## config.mk

```make
export PLATFORM = ihp-sg13g2
export DESIGN_NAME = mmul_seq_ctrl
export DESIGN_NICKNAME = d
export VERILOG_FILES = /design/src/rtl/mmul_pkg.sv /design/src/rtl/valid_tag_pipe.sv /design/src/rtl/mmul_seq_ctrl.sv
export SDC_FILE = /design/constraint.sdc
export NUM_CORES = 1
export LEC_CHECK = 0
export BUFFER_PORTS_ARGS = -buffer_cell sg13g2_buf_4
export CAP_MARGIN = 30
export CORE_AREA = 22 22 125 148
export DETAILED_ROUTE_END_ITERATION = 10
export DIE_AREA = 0 0 147 170
export PLACE_DENSITY = 0.57
export SKIP_LAST_GASP = 1
export SYNTH_ARGS = -nofsm -noshare
export SYNTH_HDL_FRONTEND = slang
export SYNTH_HIERARCHICAL = 1
export SYNTH_SLANG_ARGS = --single-unit
```

## constraint.sdc

```tcl
create_clock -name clk -period 2.67 [get_ports clk]
set_input_delay 0.534 -clock clk [delete_from_list [all_inputs] [get_ports clk]]
set_output_delay 0.534 -clock clk [all_outputs]
set_load 0.05 [all_outputs]
```

## src/rtl/mmul_pkg.sv

```systemverilog
// Shared definitions for the MMUL block: sequencer state encoding and the
// derivations of the length-field width and the activation-to-result latency.
package mmul_pkg;

  typedef enum logic [2:0] {
    StIdle,
    StLoadW,
    StStream,
    StDrain,
    StDone
  } state_e;

  // Width needed to hold a length or index in 0..k_max.
  function automatic int unsigned calc_kw(input int unsigned k_max);
    return $clog2(k_max + 1);
  endfunction

  // Skew buffer depth plus array traverse, both N deep.
  function automatic int unsigned calc_lat(input int unsigned n);
    return 2 * n;
  endfunction

endpackage

```

## src/rtl/valid_tag_pipe.sv

```systemverilog
// Shift-on-enable bit pipe that mirrors the datapath pipeline. A 1 marks a
// real activation in flight, a 0 marks a bubble or drain vector.
//
// Ports:
//   clk        clock
//   reset      synchronous active-high reset, clears the pipe
//   en_i       advance the pipe by one stage
//   bit_i      tag shifted into stage 0 when en_i is high
//   msb_o      tag in the last stage (lines up with the array output)
//   any_next_o at least one tag is set in the value the pipe takes next
module valid_tag_pipe #(
  parameter int unsigned Depth = 8
) (
  input  logic clk,
  input  logic reset,
  input  logic en_i,
  input  logic bit_i,
  output logic msb_o,
  output logic any_next_o
);

  logic [Depth-1:0] tag_q, tag_d;

  always_comb begin
    tag_d = tag_q;
    if (en_i) begin
      tag_d = {tag_q[Depth-2:0], bit_i};
    end
  end

  always_ff @(posedge clk) begin
    if (reset) begin
      tag_q <= '0;
    end else begin
      tag_q <= tag_d;
    end
  end

  assign msb_o      = tag_q[Depth-1];
  // Looks at the post-shift value so the drain can end in the same cycle the
  // last result leaves the array.
  assign any_next_o = |tag_d;

endmodule

```

## src/rtl/mmul_seq_ctrl.sv

```systemverilog
// Job-level sequencer for the NxN weight-stationary systolic MMUL datapath.
// A job loads N weight rows, streams k_len activation vectors through the skew
// buffer, then drains the pipeline with zero vectors while tagging each result
// vector leaving the array with a valid flag and an index.
//
// Ports:
//   clk, reset                   clock, synchronous active-high reset
//   start_i, k_len_i             job request and its activation count (IDLE only)
//   busy_o, done_o               job in progress, one-cycle completion pulse
//   err_bad_len_o                one-cycle pulse after a rejected start
//   wt_valid_i / wt_ready_o      weight-row handshake
//   wt_load_o, wt_row_o          array weight-register load strobe and row index
//   act_valid_i / act_ready_o    activation-vector handshake
//   buf_enable_o, array_enable_o pipeline advance for skew buffer and array
//   act_zero_o                   force zero vectors into the buffer (drain)
//   res_valid_o, res_idx_o       result present at array output, and its index
module mmul_seq_ctrl
  import mmul_pkg::*;
#(
  parameter int unsigned N     = 4,
  parameter int unsigned K_MAX = 64,
  parameter int unsigned LAT   = calc_lat(N),
  parameter int unsigned KW    = calc_kw(K_MAX)
) (
  input  logic                                 clk,
  input  logic                                 reset,
  input  logic                                 start_i,
  input  logic [KW-1:0]                        k_len_i,
  output logic                                 busy_o,
  output logic                                 done_o,
  output logic                                 err_bad_len_o,
  input  logic                                 wt_valid_i,
  output logic                                 wt_ready_o,
  output logic                                 wt_load_o,
  output logic [((N > 1) ? $clog2(N) : 1)-1:0] wt_row_o,
  input  logic                                 act_valid_i,
  output logic                                 act_ready_o,
  output logic                                 buf_enable_o,
  output logic                                 array_enable_o,
  output logic                                 act_zero_o,
  output logic                                 res_valid_o,
  output logic [KW-1:0]                        res_idx_o
);

  localparam int unsigned RW = (N > 1) ? $clog2(N) : 1;
  localparam logic [KW-1:0] KMaxW = KW'(K_MAX);
  localparam logic [RW-1:0] LastRow = RW'(N - 1);

  state_e        state_q;
  logic [KW-1:0] k_len_q;
  logic [KW-1:0] act_cnt_q;
  logic [KW-1:0] res_idx_q;
  logic [RW-1:0] row_q;
  logic          err_q;

  logic adv;
  logic tag_msb;
  logic tag_any_next;
  logic len_bad;

  // Handshake readies come from state only, never from the valids.
  assign wt_ready_o    = (state_q == StLoadW);
  assign wt_load_o     = wt_ready_o & wt_valid_i;
  assign wt_row_o      = wt_load_o ? row_q : '0;
  assign act_ready_o   = (state_q == StStream);
  assign act_zero_o    = (state_q == StDrain);

  // A stream bubble freezes buffer, array and tag pipe together; the drain
  // advances every cycle.
  assign adv            = (act_ready_o & act_valid_i) | act_zero_o;
  assign buf_enable_o   = adv;
  assign array_enable_o = adv;

  assign res_valid_o   = adv & tag_msb;
  assign res_idx_o     = res_idx_q;
  assign busy_o        = (state_q != StIdle);
  assign done_o        = (state_q == StDone);
  assign err_bad_len_o = err_q;

  assign len_bad = (k_len_i == '0) || (k_len_i > KMaxW);

  valid_tag_pipe #(
    .Depth(LAT)
  ) u_tag_pipe (
    .clk       (clk),
    .reset     (reset),
    .en_i      (adv),
    .bit_i     (act_ready_o),
    .msb_o     (tag_msb),
    .any_next_o(tag_any_next)
  );

  always_ff @(posedge clk) begin
    if (reset) begin
      state_q   <= StIdle;
      k_len_q   <= '0;
      act_cnt_q <= '0;
      res_idx_q <= '0;
      row_q     <= '0;
      err_q     <= 1'b0;
    end else begin
      err_q <= 1'b0;
      if (res_valid_o) begin
        res_idx_q <= res_idx_q + 1'b1;
      end
      unique case (state_q)
        StIdle: begin
          if (start_i) begin
            if (len_bad) begin
              err_q <= 1'b1;
            end else begin
              k_len_q   <= k_len_i;
              act_cnt_q <= '0;
              res_idx_q <= '0;
              row_q     <= '0;
              state_q   <= StLoadW;
            end
          end
        end
        StLoadW: begin
          if (wt_load_o) begin
            row_q <= row_q + 1'b1;
            if (row_q == LastRow) begin
              state_q <= StStream;
            end
          end
        end
        StStream: begin
          if (act_valid_i) begin
            act_cnt_q <= act_cnt_q + 1'b1;
            if (act_cnt_q == k_len_q - 1'b1) begin
              state_q <= StDrain;
            end
          end
        end
        StDrain: begin
          if (!tag_any_next) begin
            state_q <= StDone;
          end
        end
        StDone: begin
          state_q <= StIdle;
        end
        default: begin
          state_q <= StIdle;
        end
      endcase
    end
  end

endmodule
```

==> run metrics, run 1 <==
Hold Buf Count CTS 0; post-detail-place hpwl approximately 5300 um; synth cell count leaders dfrbpq_1 (35), a21oi_1 (30), nor2_1 (25), nand2_1 (23), nand2b_1 (14); register area 0.001715 mm^2; CP Launch Type flop; FF-to-FF path depth 12; leakage dissipation 0.5322 uW; mux share of post-synthesis cell area under 10%; crit path DAT roughly 2 ns; max-fanout violation count 0; count of cells resized by post-cts repair 0; CP endpoint kind flop; synthesized cell area 0.003703 mm^2; library cells used by synthesis 36; Slowest cell on crit path dfrbpq_1; HP Class flop to flop; Congestion Overflow GR 0; CP Max Fanout 7; Area contributors post-synth dfrbpq_1 (46%), a21oi_1 (7.3%), nor2_1 (4.9%); most frequent cell after synthesis dfrbpq_1; Peak VDD IR between 2 and 2.5 mV; hold path start u_tag_pipe/tag_q[4]$_SDFF_PP0_; max incr delay on CP between 0.2 and 0.3 ns; simple-gate portion of the synthesized area between 20 and 30%; die area ~0.025 mm^2; WP data required between 2 and 3 ns; GRT Total Usage approximately 4%; fill cell total of the finished layout between 800 and 900; Iter 0 DRT Violations 90; # IOs 31; Die W around 150 um; Mapped Avg Cell Area between 15 and 20 um^2; DR vias about 1.7k; fin worst setup slack approximately 0.76 ns; routed wire length about 6700 um; die height between 150 and 200 um; post-route ant nets 0; cell taking the most area after synthesis dfrbpq_1; final count of hold timing violations 0; worst r2r src state_q[1]$_SDFFE_PP0P_; hold path endpoint u_tag_pipe/tag_q[5]$_SDFF_PP0_; setup bufs post-CTS 0; drt via density 5.463; count of final max-slew check failures 0; clk slew on worst S/H paths 0.04 ns; Tcrit/Tclk final a little under three quarters; share of cells above drive strength 1 between 10% and 20%; sequential fraction of the synthesis area 46.30%; CTS H-tree depth 3; Buffers on Ports 30; kind of critical path flop to flop; # DRC 0; DR WL Metal4 60 um; routed length on Metal3 roughly 3000 um; largest net degree at the start of global routing 9; global placer's final weighted congestion 0.5154; FMAX around 520 MHz; CTS Sinks 35; CORE AREA around 0.013 mm^2; Bufs and invs on worst path 1; # Taps 0; Cell Rows 33; initial antenna violation count 0; Syn. warnings 4; RSZ-0062 raised after global routing false; min Tclk post-route 1.906 ns; # setup viols final 0; top-area cell type share of the netlist area between 40% and 50%; Skew-Pair Late Insertion Delay around 0.23 ns; area occupied by multi-input gates roughly 0.0018 mm^2; largest family of logic cells by synthesized area simple AND/OR/NAND/NOR gates; cell family with most CP delay simple AND/OR/NAND/NOR gates; CP cell instances nor2b_2, nand3_1, nand2_1, nor2b_1, nor3_1, nand4_1, inv_1, mux4_1, or2_1, and2_1, o21ai_1, a21oi_1; maxcap violations 0; Inserted Clock Buffers 9; setup TNS 0 ns; vias in the first global route 1,735; compound-cell area share of the yosys netlist approximately 12%; CTS tree built; clock skew 0.003336 ns; WL/cell 21.19 um; number of synthesized register bits 35; final net count roughly 320; outcome finished, final reports clean; Worst slew margin around 83%; Min-Delay Path Depth 2; Synth-to-Final Area Change 20.68%; Initial Util approximately 29%; Synth Flop Type dfrbpq_1; post-placement setup slack slightly below 0.6 ns; Pwr per Cell Area ~240 mW/mm^2; # diodes 0; CTS Buffer Depth 2; post-synthesis xor/xnor area fraction 4.704%; global-route wire length before repair about 11,000 um; Post-Syn Instances 239; Least-Margin Pin Slew approximately 0.42 ns; clock root buffer buf_4; Critical R2R Capture state_q[0]$_SDFFE_PP0P_; first-pass detailed-route iteration total 4; wl on Metal2 between 3000 and 4000 um; r2r setup slk between 0.7 and 0.8 ns
through the flow:
step / total power [uW] / instance area, um^2 / hold WS (ns) / cells / util [%]
floorplan: 785.8 / 3943 / 0.2752 / 272 / -
global placement: 811.0 / 4311 / 0.2989 / 301 / 33.64
detailed placement: 811.7 / 4311 / 0.3088 / 301 / 33.64
CTS: 1074 / 4469 / 0.3163 / 315 / 34.88
global route: 1105 / 4469 / 0.3317 / 315 / 34.88
finish: 1060 / 4469 / 0.3198 / 315 / 34.88
registers in the layout, indices dropped and copies added (netlist names):
name,count
row_q,2
err_bad_len_o,1
k_len_q,7
state_q,3
u_tag_pipe/tag_q,8
res_idx_o,7
act_cnt_q,7
kinds of logic after synthesis:
group           after synthesis
compound gates               46
xor+xnor                     12
flops                        35
simple gates                121
other cells                   2
mux                           3
buf+inv                      20
routing by layer:
layer   track usage [%]  share of wire, %  up-vias
Metal4                0              0.90        0
Metal3            6.309                45       13
Metal5                0                 0        -
Metal2            9.722                54      758
Metal1                -                 -      950
cell type report:
class,count,share of cell area [%]
multi-input combinational,182,40.03
sequential,35,38.37
timing repair buffer,38,11.04
tie,35,5.684
clock buffer,9,2.923
inverter,11,1.340
clock inverter,5,0.6090
worst reg2reg max path: cells and delay by family (launching register included):
family,cells,stage delay [ns]
and+or+nand+nor,8,1.18
DFF,1,0.25
muxes,1,0.16
AOI/OAI and AO/OA,2,0.13
buffers and inverters,1,0.06
how the worst max path moves through the flow:
stage / start / end / slack, ns / cells after the start
after floorplan: state_q[0]$_SDFFE_PP0P_ / wt_row_o[0] / 0.56 / 5
after global placement: act_valid_i / state_q[0]$_SDFFE_PP0P_ / 0.64 / 12
after detailed placement: act_valid_i / state_q[0]$_SDFFE_PP0P_ / 0.59 / 12
after CTS: state_q[1]$_SDFFE_PP0P_ / state_q[0]$_SDFFE_PP0P_ / 0.76 / 12
after global routing: state_q[1]$_SDFFE_PP0P_ / state_q[0]$_SDFFE_PP0P_ / 0.55 / 12
final: state_q[1]$_SDFFE_PP0P_ / state_q[0]$_SDFFE_PP0P_ / 0.76 / 12
power breakdown:
group | total (uW) | switching (uW) | internal [uW]
Combinational | 81.4 | 48.0 | 33.3
Clock | 257 | 128 | 129
Sequential | 722 | 4.64 | 717
placed cells by master (no fill, tap or decap), types with 7 or more instances in the layout:
| cell | count |
|---|---|
| nand2b_1 | 14 |
| dfrbpq_1 | 35 |
| nor2_1 | 25 |
| buf_1 | 8 |
| buf_4 | 39 |
| nand2_1 | 23 |
| xor2_1 | 8 |
| o21ai_1 | 12 |
| and2_1 | 9 |
| nand3_1 | 8 |
| nor2b_1 | 7 |
| a21oi_1 | 30 |
| tiehi | 35 |
| inv_1 | 16 |
No activity file was read; power rests on OpenSTA's default activity.
==> inputs of run 2 (changes only) <==
--- a/config.mk
+++ b/config.mk
@@ -5,12 +5,13 @@
 export SDC_FILE = /design/constraint.sdc
 export NUM_CORES = 1
 export LEC_CHECK = 0
+export ABC_AREA = 1
 export BUFFER_PORTS_ARGS = -buffer_cell sg13g2_buf_4
 export CAP_MARGIN = 30
-export CORE_AREA = 22 22 125 148
+export CORE_AREA = 22 22 124 148
 export DETAILED_ROUTE_END_ITERATION = 10
-export DIE_AREA = 0 0 147 170
-export PLACE_DENSITY = 0.57
+export DIE_AREA = 0 0 146 170
+export PLACE_DENSITY = 0.58
 export SKIP_LAST_GASP = 1
 export SYNTH_ARGS = -nofsm -noshare
 export SYNTH_HDL_FRONTEND = slang
==> constraint.sdc (replaced) <==
create_clock -name clk -period 1.6 [get_ports clk]
set_input_delay 0.32 -clock clk [delete_from_list [all_inputs] [get_ports clk]]
set_output_delay 0.32 -clock clk [all_outputs]
set_load 0.05 [all_outputs]
==> run 2 against run 1 <==
Via count shrank 1.4%; largest power group unchanged; largest cell class is now sequential cells; cell area up 4.1%; synthesized cell count rose by 9.6%.
==> run metrics, run 2 <==
outcome finished, final reports clean; synth cell count leaders nand2_1 (43), inv_1 (37), nor2_1 (37), dfrbpq_1 (35), nand2_2 (21); fill cell total of the finished layout 860 (-1.5%); Synth-to-Final Area Change 27.01%; vias in the first global route 1,859 (+7.1%); final count of hold timing violations 0 (unchanged); Crit path top cell by count nand2_2; area occupied by multi-input gates 0.001651 mm^2 (-7.7%); CTS H-tree depth 3 (unchanged); most frequent cell after synthesis nand2_1; Initial Util 28.85% (-0.056 points); Syn. warnings 4 (unchanged); Tcrit/Tclk final a little over 90%; # diodes 0 (unchanged); worst r2r src state_q[1]$_SDFFE_PP0P_; FF-to-FF path depth 17 (+5); Biggest register u_tag_pipe/tag_q; Hold Slack 0.2355 ns (-0.08433 ns); CP Launch Type flop; clock root buffer buf_4; Post-Syn Instances 262 (+9.6%); post-detail-place hpwl 5641 um (+6.3%); post-route ant nets 0 (unchanged); most frequent cells in the layout inv_1 (40), buf_4 (39), nor2_1 (37); library cells used by synthesis 27 (-25%); top-area cell type share of the netlist area 46.83% (+0.53 points); global-route wire length before repair 11,250 um (+6.0%); Pwr per Cell Area 594.6 mW/mm^2 (+150%); clock skew 0.005326 ns (+0.001990 ns); Skew-Pair Late Insertion Delay 0.23 ns (about the same); Peak VDD IR 4.144 mV (+99%); post-placement setup slack 0.02132 ns (-0.5690 ns); Congestion Overflow GR 0 (unchanged); total power 2765 uW (+160%); Die W 146 um (-0.68%); max reg flops 8 (unchanged); HP Class input port to flop; count of final max-slew check failures 0 (unchanged); cell family with most CP delay buffers and inverters; Bufs and invs on worst path 5 (+4); die height 170 um (unchanged); initial antenna violation count 0 (unchanged); sequential fraction of the synthesis area 46.83% (+0.53 points); die area 0.02482 mm^2 (-0.68%); CORE AREA 0.01269 mm^2 (-0.93%); CTS tree built; final net count 358 (+10%); Inserted Clock Buffers 9 (unchanged); RSZ-0062 raised after global routing true; CP cell instances inv_4, nor3_2, nand2_2, nand2_2, buf_16, buf_2, nand2_2, inv_1, buf_4; Iter 0 DRT Violations 72 (-20%); max-fanout violation count 0 (unchanged); clk slew on worst S/H paths 0.04 ns (about the same); number of synthesized register bits 35 (unchanged); Buffers on Ports 30 (unchanged); r2r setup slk 0.12 ns (-0.64 ns); drt via density 4.835 (-12%); Mapped Avg Cell Area 13.98 um^2 (-9.8%); cell taking the most area after synthesis dfrbpq_1; GRT Total Usage 4.155% (+0.25 points); max incr delay on CP 0.22 ns (-0.03 ns); largest net degree at the start of global routing 9 (unchanged); global placer's final weighted congestion 0.4935 (-4.2%); Area contributors post-synth dfrbpq_1 (47%), nand2_1 (8.5%), nor2_1 (7.3%); # Taps 0 (unchanged); # DRC 0 (unchanged); share of cells above drive strength 1 26.78% (+12 points); DR vias 1,697 (-1.4%); Cell Rows 33 (unchanged); CP Max Fanout 8 (+1); fin worst setup slack 0.1130 ns (-0.6507 ns); first-pass detailed-route iteration total 4 (unchanged); final core utilization 36.64% (+1.8 points); maxcap violations 0 (unchanged); Min-Delay Path Depth 2 (unchanged); CTS Buffer Depth 2 (unchanged); Worst slew margin 90.07% (+6.9 points); hold path endpoint u_tag_pipe/tag_q[3]$_SDFF_PP0_; most common cell after layout, fill and taps aside inv_1; CP endpoint kind output pin; hold path start reset; CTS Sinks 35 (unchanged); WP data required 1.28 ns (-1.49 ns); synthesized cell area 0.003661 mm^2 (-1.1%); Least-Margin Pin Slew 0.2490 ns (-0.1724 ns); # setup viols final 0 (unchanged); kind of critical path flop to output pin; leakage dissipation 0.5186 uW (-2.6%); routed wire length 6837 um (+2.4%); # IOs 31 (unchanged); WL/cell 19.48 um (-8.1%); Synth Flop Type dfrbpq_1; Critical R2R Capture state_q[0]$_SDFFE_PP0P_; FMAX approximately 670 MHz; min Tclk post-route around 1.5 ns; register area 0.001718 mm^2 (+0.21%); Hold Buf Count CTS 0 (unchanged); Slowest cell on crit path dfrbpq_2; crit path DAT 1.17 ns (-0.84 ns)
==> run 2: cell count changes after synthesis, moves of 5 or more <==
cell	delta
nand2b_1	-12
nor2b_1	-6
and2_1	-9
xor2_1	-6
nor3_1	+8
nor2_1	+12
nand2_2	+19
nand2_1	+20
a21oi_1	-14
o21ai_1	+5
inv_1	+26
==> run 2: worst max path at each step <==
stage	start	end	slack (ns)	cells past startpoint
global route	state_q[1]$_SDFFE_PP0P_	state_q[0]$_SDFFE_PP0P_	-0.02	17
global placement	act_valid_i	state_q[0]$_SDFFE_PP0P_	0.06	17
floorplan	state_q[1]$_SDFFE_PP0P_	state_q[0]$_SDFFE_PP0P_	-0.28	17
finish	state_q[1]$_SDFFE_PP0P_	res_valid_o	0.11	9
detailed placement	act_valid_i	state_q[0]$_SDFFE_PP0P_	0.02	17
CTS	state_q[1]$_SDFFE_PP0P_	state_q[0]$_SDFFE_PP0P_	0.04	17
==> run 2: report_power, final <==
part | switching (uW) | internal [uW]
logic | 577 | 355
registers | 43.4 | 1340
clock network | 225 | 229
==> run 2: worst reg2reg max path, stage by stage, from the launching register on <==
cell and delay (ns):
dfrbpq_2 0.22, inv_4 0.04, nor3_2 0.09, nand2_2 0.09, nand2_2 0.08, buf_16 0.10
nand2_2 0.05, nand2_2 0.05, nand2_2 0.05, nor2_2 0.06, nand2_2 0.05, nand2_1 0.04
o21ai_1 0.06, nor3_2 0.07, nand2_1 0.09, inv_2 0.06, nand3_1 0.08, a21oi_1 0.09
==> run 2: layout make-up <==
class	instances	share of cell area, %
Inverter	41	5.774
Timing Repair Buffer	45	12.60
Clock inverter	5	0.5853
Clock buffer	11	3.121
Tie cell	35	5.462
Sequential cell	35	36.95
Multi-Input combinational cell	179	35.51
==> run 2: what timing repair did <==
| item | in CTS | in global routing |
|---|---|---|
| endpoints found under the setup margin | 0 | 8 |
| setup buffers | 0 | 6 |
| resized for setup | 0 | 4 |
==> run 2: stage by stage <==
| step | cell area (um^2) | TNS [ns] | std cells |
|---|---|---|---|
| CTS | 4590 | 0 | 345 |
| global placement | 4418 | 0 | 329 |
| detailed placement | 4418 | 0 | 329 |
| finish | 4650 | 0 | 351 |
| global route | 4650 | -0.03094 | 351 |
| floorplan | 3952 | -0.9376 | 295 |
==> run 2: routing by layer <==
| metal | wire (um) | GRT usage [%] | share of wire [%] | up-vias |
|---|---|---|---|---|
| Metal3 | 2624 | 5.858 | 38 | 20 |
| Metal5 | 0 | 0 | 0 | - |
| Metal4 | 139 | 0 | 2.0 | 0 |
| Metal1 | - | - | - | 985 |
| Metal2 | 4073 | 11.53 | 60 | 692 |
==> run 2: logic make-up after synthesis <==
kind of cell,after synthesis,synth area share (%)
xor+xnor,6,2.379
other cells,2,0.3964
compound gates,34,8.573
flops,35,46.83
buf+inv,46,9.267
simple gates,139,32.56
==> inputs of run 3 (changes only) <==
--- a/config.mk
+++ b/config.mk
@@ -5,13 +5,13 @@
 export SDC_FILE = /design/constraint.sdc
 export NUM_CORES = 1
 export LEC_CHECK = 0
-export ABC_AREA = 1
 export BUFFER_PORTS_ARGS = -buffer_cell sg13g2_buf_4
 export CAP_MARGIN = 30
-export CORE_AREA = 22 22 124 148
+export CORE_AREA = 22 22 125 148
 export DETAILED_ROUTE_END_ITERATION = 10
-export DIE_AREA = 0 0 146 170
-export PLACE_DENSITY = 0.58
+export DIE_AREA = 0 0 147 170
+export PLACE_DENSITY = 0.57
+export SETUP_SLACK_MARGIN = 0.1
 export SKIP_LAST_GASP = 1
 export SYNTH_ARGS = -nofsm -noshare
 export SYNTH_HDL_FRONTEND = slang
==> constraint.sdc (replaced) <==
create_clock -name clk -period 1.9 [get_ports clk]
set_input_delay 0.38 -clock clk [delete_from_list [all_inputs] [get_ports clk]]
set_output_delay 0.38 -clock clk [all_outputs]
set_load 0.05 [all_outputs]
==> run 3 against run 2 <==
Total power is 46% lower; critical path depth is 4 lower; clock power is 19% lower; largest cell class is now multi-input gates; combinational power is 88% lower; register-to-register slack better by 0.16 ns; critical path type unchanged; flip-flop and latch count stayed put.
==> run metrics, run 3 (synthesis results as in run 1) <==
crit path DAT 1.24 ns (+0.07 ns); first-pass detailed-route iteration total 4 (unchanged); CP Max Fanout 7 (-1); post-detail-place hpwl 5241 um (-7.1%); drt via density 5.416 (+12%); Initial Util 28.90% (+0.056 points); clk slew on worst S/H paths 0.04 ns (about the same); setup TNS 0 ns (unchanged); HP Class input port to flop; count of cells resized by post-cts repair 0 (unchanged); outcome finished, final reports clean; max-fanout violation count 0 (unchanged); DR vias 1,717 (+1.2%); GRT Total Usage 3.976% (-0.18 points); # IOs 31 (unchanged); post-route ant nets 0 (unchanged); Least-Margin Pin Slew 0.4044 ns (+0.1555 ns); Hold Buf Count CTS 0 (unchanged); Cell Rows 33 (unchanged); total power 1497 uW (-46%); Iter 0 DRT Violations 120 (+67%); maxcap violations 0 (unchanged); Buffers on Ports 30 (unchanged); Die W 147 um (+0.68%); Setup crit end act_ready_o; FMAX a little over 600 MHz; CP Launch Type flop; final net count 326 (-8.9%); CORE AREA 0.01281 mm^2 (+0.94%); routed wire length 6717 um (-1.8%); most frequent cells in the layout buf_4 (39), dfrbpq_1 (35), tiehi (35); RSZ-0062 raised after global routing false; worst r2r src state_q[1]$_SDFFE_PP0P_; CTS H-tree depth 3 (unchanged); FF-to-FF path depth 12 (-5); die height 170 um (unchanged); r2r setup slk 0.28 ns (+0.16 ns); max reg flops 8 (unchanged); # diodes 0 (unchanged); most common cell after layout, fill and taps aside buf_4; CTS tree built; count of final max-slew check failures 0 (unchanged); initial antenna violation count 0 (unchanged); WL/cell 21.19 um (+8.8%); crit path launch state_q[1]$_SDFFE_PP0P_; max incr delay on CP 0.26 ns (+0.04 ns); CP cell instances nor2b_2, nand2_1, inv_1, buf_1, buf_4; vias in the first global route 1,726 (-7.2%); Biggest register u_tag_pipe/tag_q; die area 0.02499 mm^2 (+0.68%); hold path start reset; clock skew 0.004040 ns (-0.001286 ns); Congestion Overflow GR 0 (unchanged); # setup viols final 0 (unchanged); final count of hold timing violations 0 (unchanged); Critical R2R Capture state_q[0]$_SDFFE_PP0P_; Pwr per Cell Area 333.0 mW/mm^2 (-44%); largest net degree at the start of global routing 9 (unchanged); Inserted Clock Buffers 9 (unchanged); leakage dissipation 0.5318 uW (+2.6%); # DRC 0 (unchanged); global-route wire length before repair 10,860 um (-3.5%); Tcrit/Tclk final approximately 85%; Skew-Pair Late Insertion Delay 0.23 ns (about the same); fill cell total of the finished layout 866 (+0.70%); min Tclk post-route ~1.6 ns; CTS Sinks 35 (unchanged); WP data required 1.52 ns (+0.24 ns); Worst slew margin 83.87% (-6.2 points); share of cells above drive strength 1 15.77% (-11 points); Peak VDD IR 2.538 mV (-39%); # Taps 0 (unchanged); clock root buffer buf_4; kind of critical path flop to output pin; Synth-to-Final Area Change 21.36%; CTS Buffer Depth 2 (unchanged); CP endpoint kind output pin; setup bufs post-CTS 0 (unchanged); Slowest cell on crit path dfrbpq_1; global placer's final weighted congestion 0.5081 (+3.0%)
## run 3: routing by layer
metal / up-vias / track usage [%] / routed length, um / part of all wire (%)
Metal4: 0 / 0 / 351 / 5.2
Metal5: - / 0 / 0 / 0
Metal1: 956 / - / - / -
Metal2: 719 / 10.44 / 3466 / 52
Metal3: 42 / 6.013 / 2899 / 43
## run 3: layout make-up
type	instances	area (um^2)	share of cell area, %
Tie cell	35	254.0	5.652
Clock inverter	5	27.22	0.6056
Inverter	11	59.88	1.332
Clock buffer	9	130.6	2.907
Timing Repair Buffer	40	508.0	11.30
Multi-Input combinational cell	182	1800	40.05
Sequential cell	35	1715	38.15
## run 3: how the worst min path moves through the flow
stage	endpoint	slack (ns)	depth (start not counted)
finish	row_q[0]$_SDFFE_PP0P_	0.31	2
global route	row_q[1]$_SDFFE_PP0P_	0.30	2
CTS	u_tag_pipe/tag_q[6]$_SDFF_PP0_	0.30	2
detailed placement	u_tag_pipe/tag_q[5]$_SDFF_PP0_	0.31	2
global placement	u_tag_pipe/tag_q[7]$_SDFF_PP0_	0.30	2
floorplan	u_tag_pipe/tag_q[7]$_SDFF_PP0_	0.28	2
## run 3: stage by stage
step	area [um^2]	worst slack, ns	util, %	std cells	hold WS, ns
after floorplan	3954	0.1245	-	272	0.2752
after global placement	4336	0.3161	33.84	303	0.2997
after detailed placement	4336	0.2889	33.84	303	0.3063
after CTS	4494	0.2414	35.08	317	0.3049
after global routing	4494	0.1075	35.08	317	0.2973
final	4494	0.2761	35.08	317	0.3115
## run 3: worst max-delay path: cells and delay by family, from the launching register on
| kind | cells | cell delay, ns |
|---|---|---|
| buf+inv | 3 | 0.39 |
| simple gates | 2 | 0.36 |
| flops | 1 | 0.26 |
## run 3: report_power, final
group          total, uW  internal (uW)  switching [uW]
combinational        115           47.2            67.5
sequential          1010           1010            6.65
clock                367            181             186
total               1500           1240             260
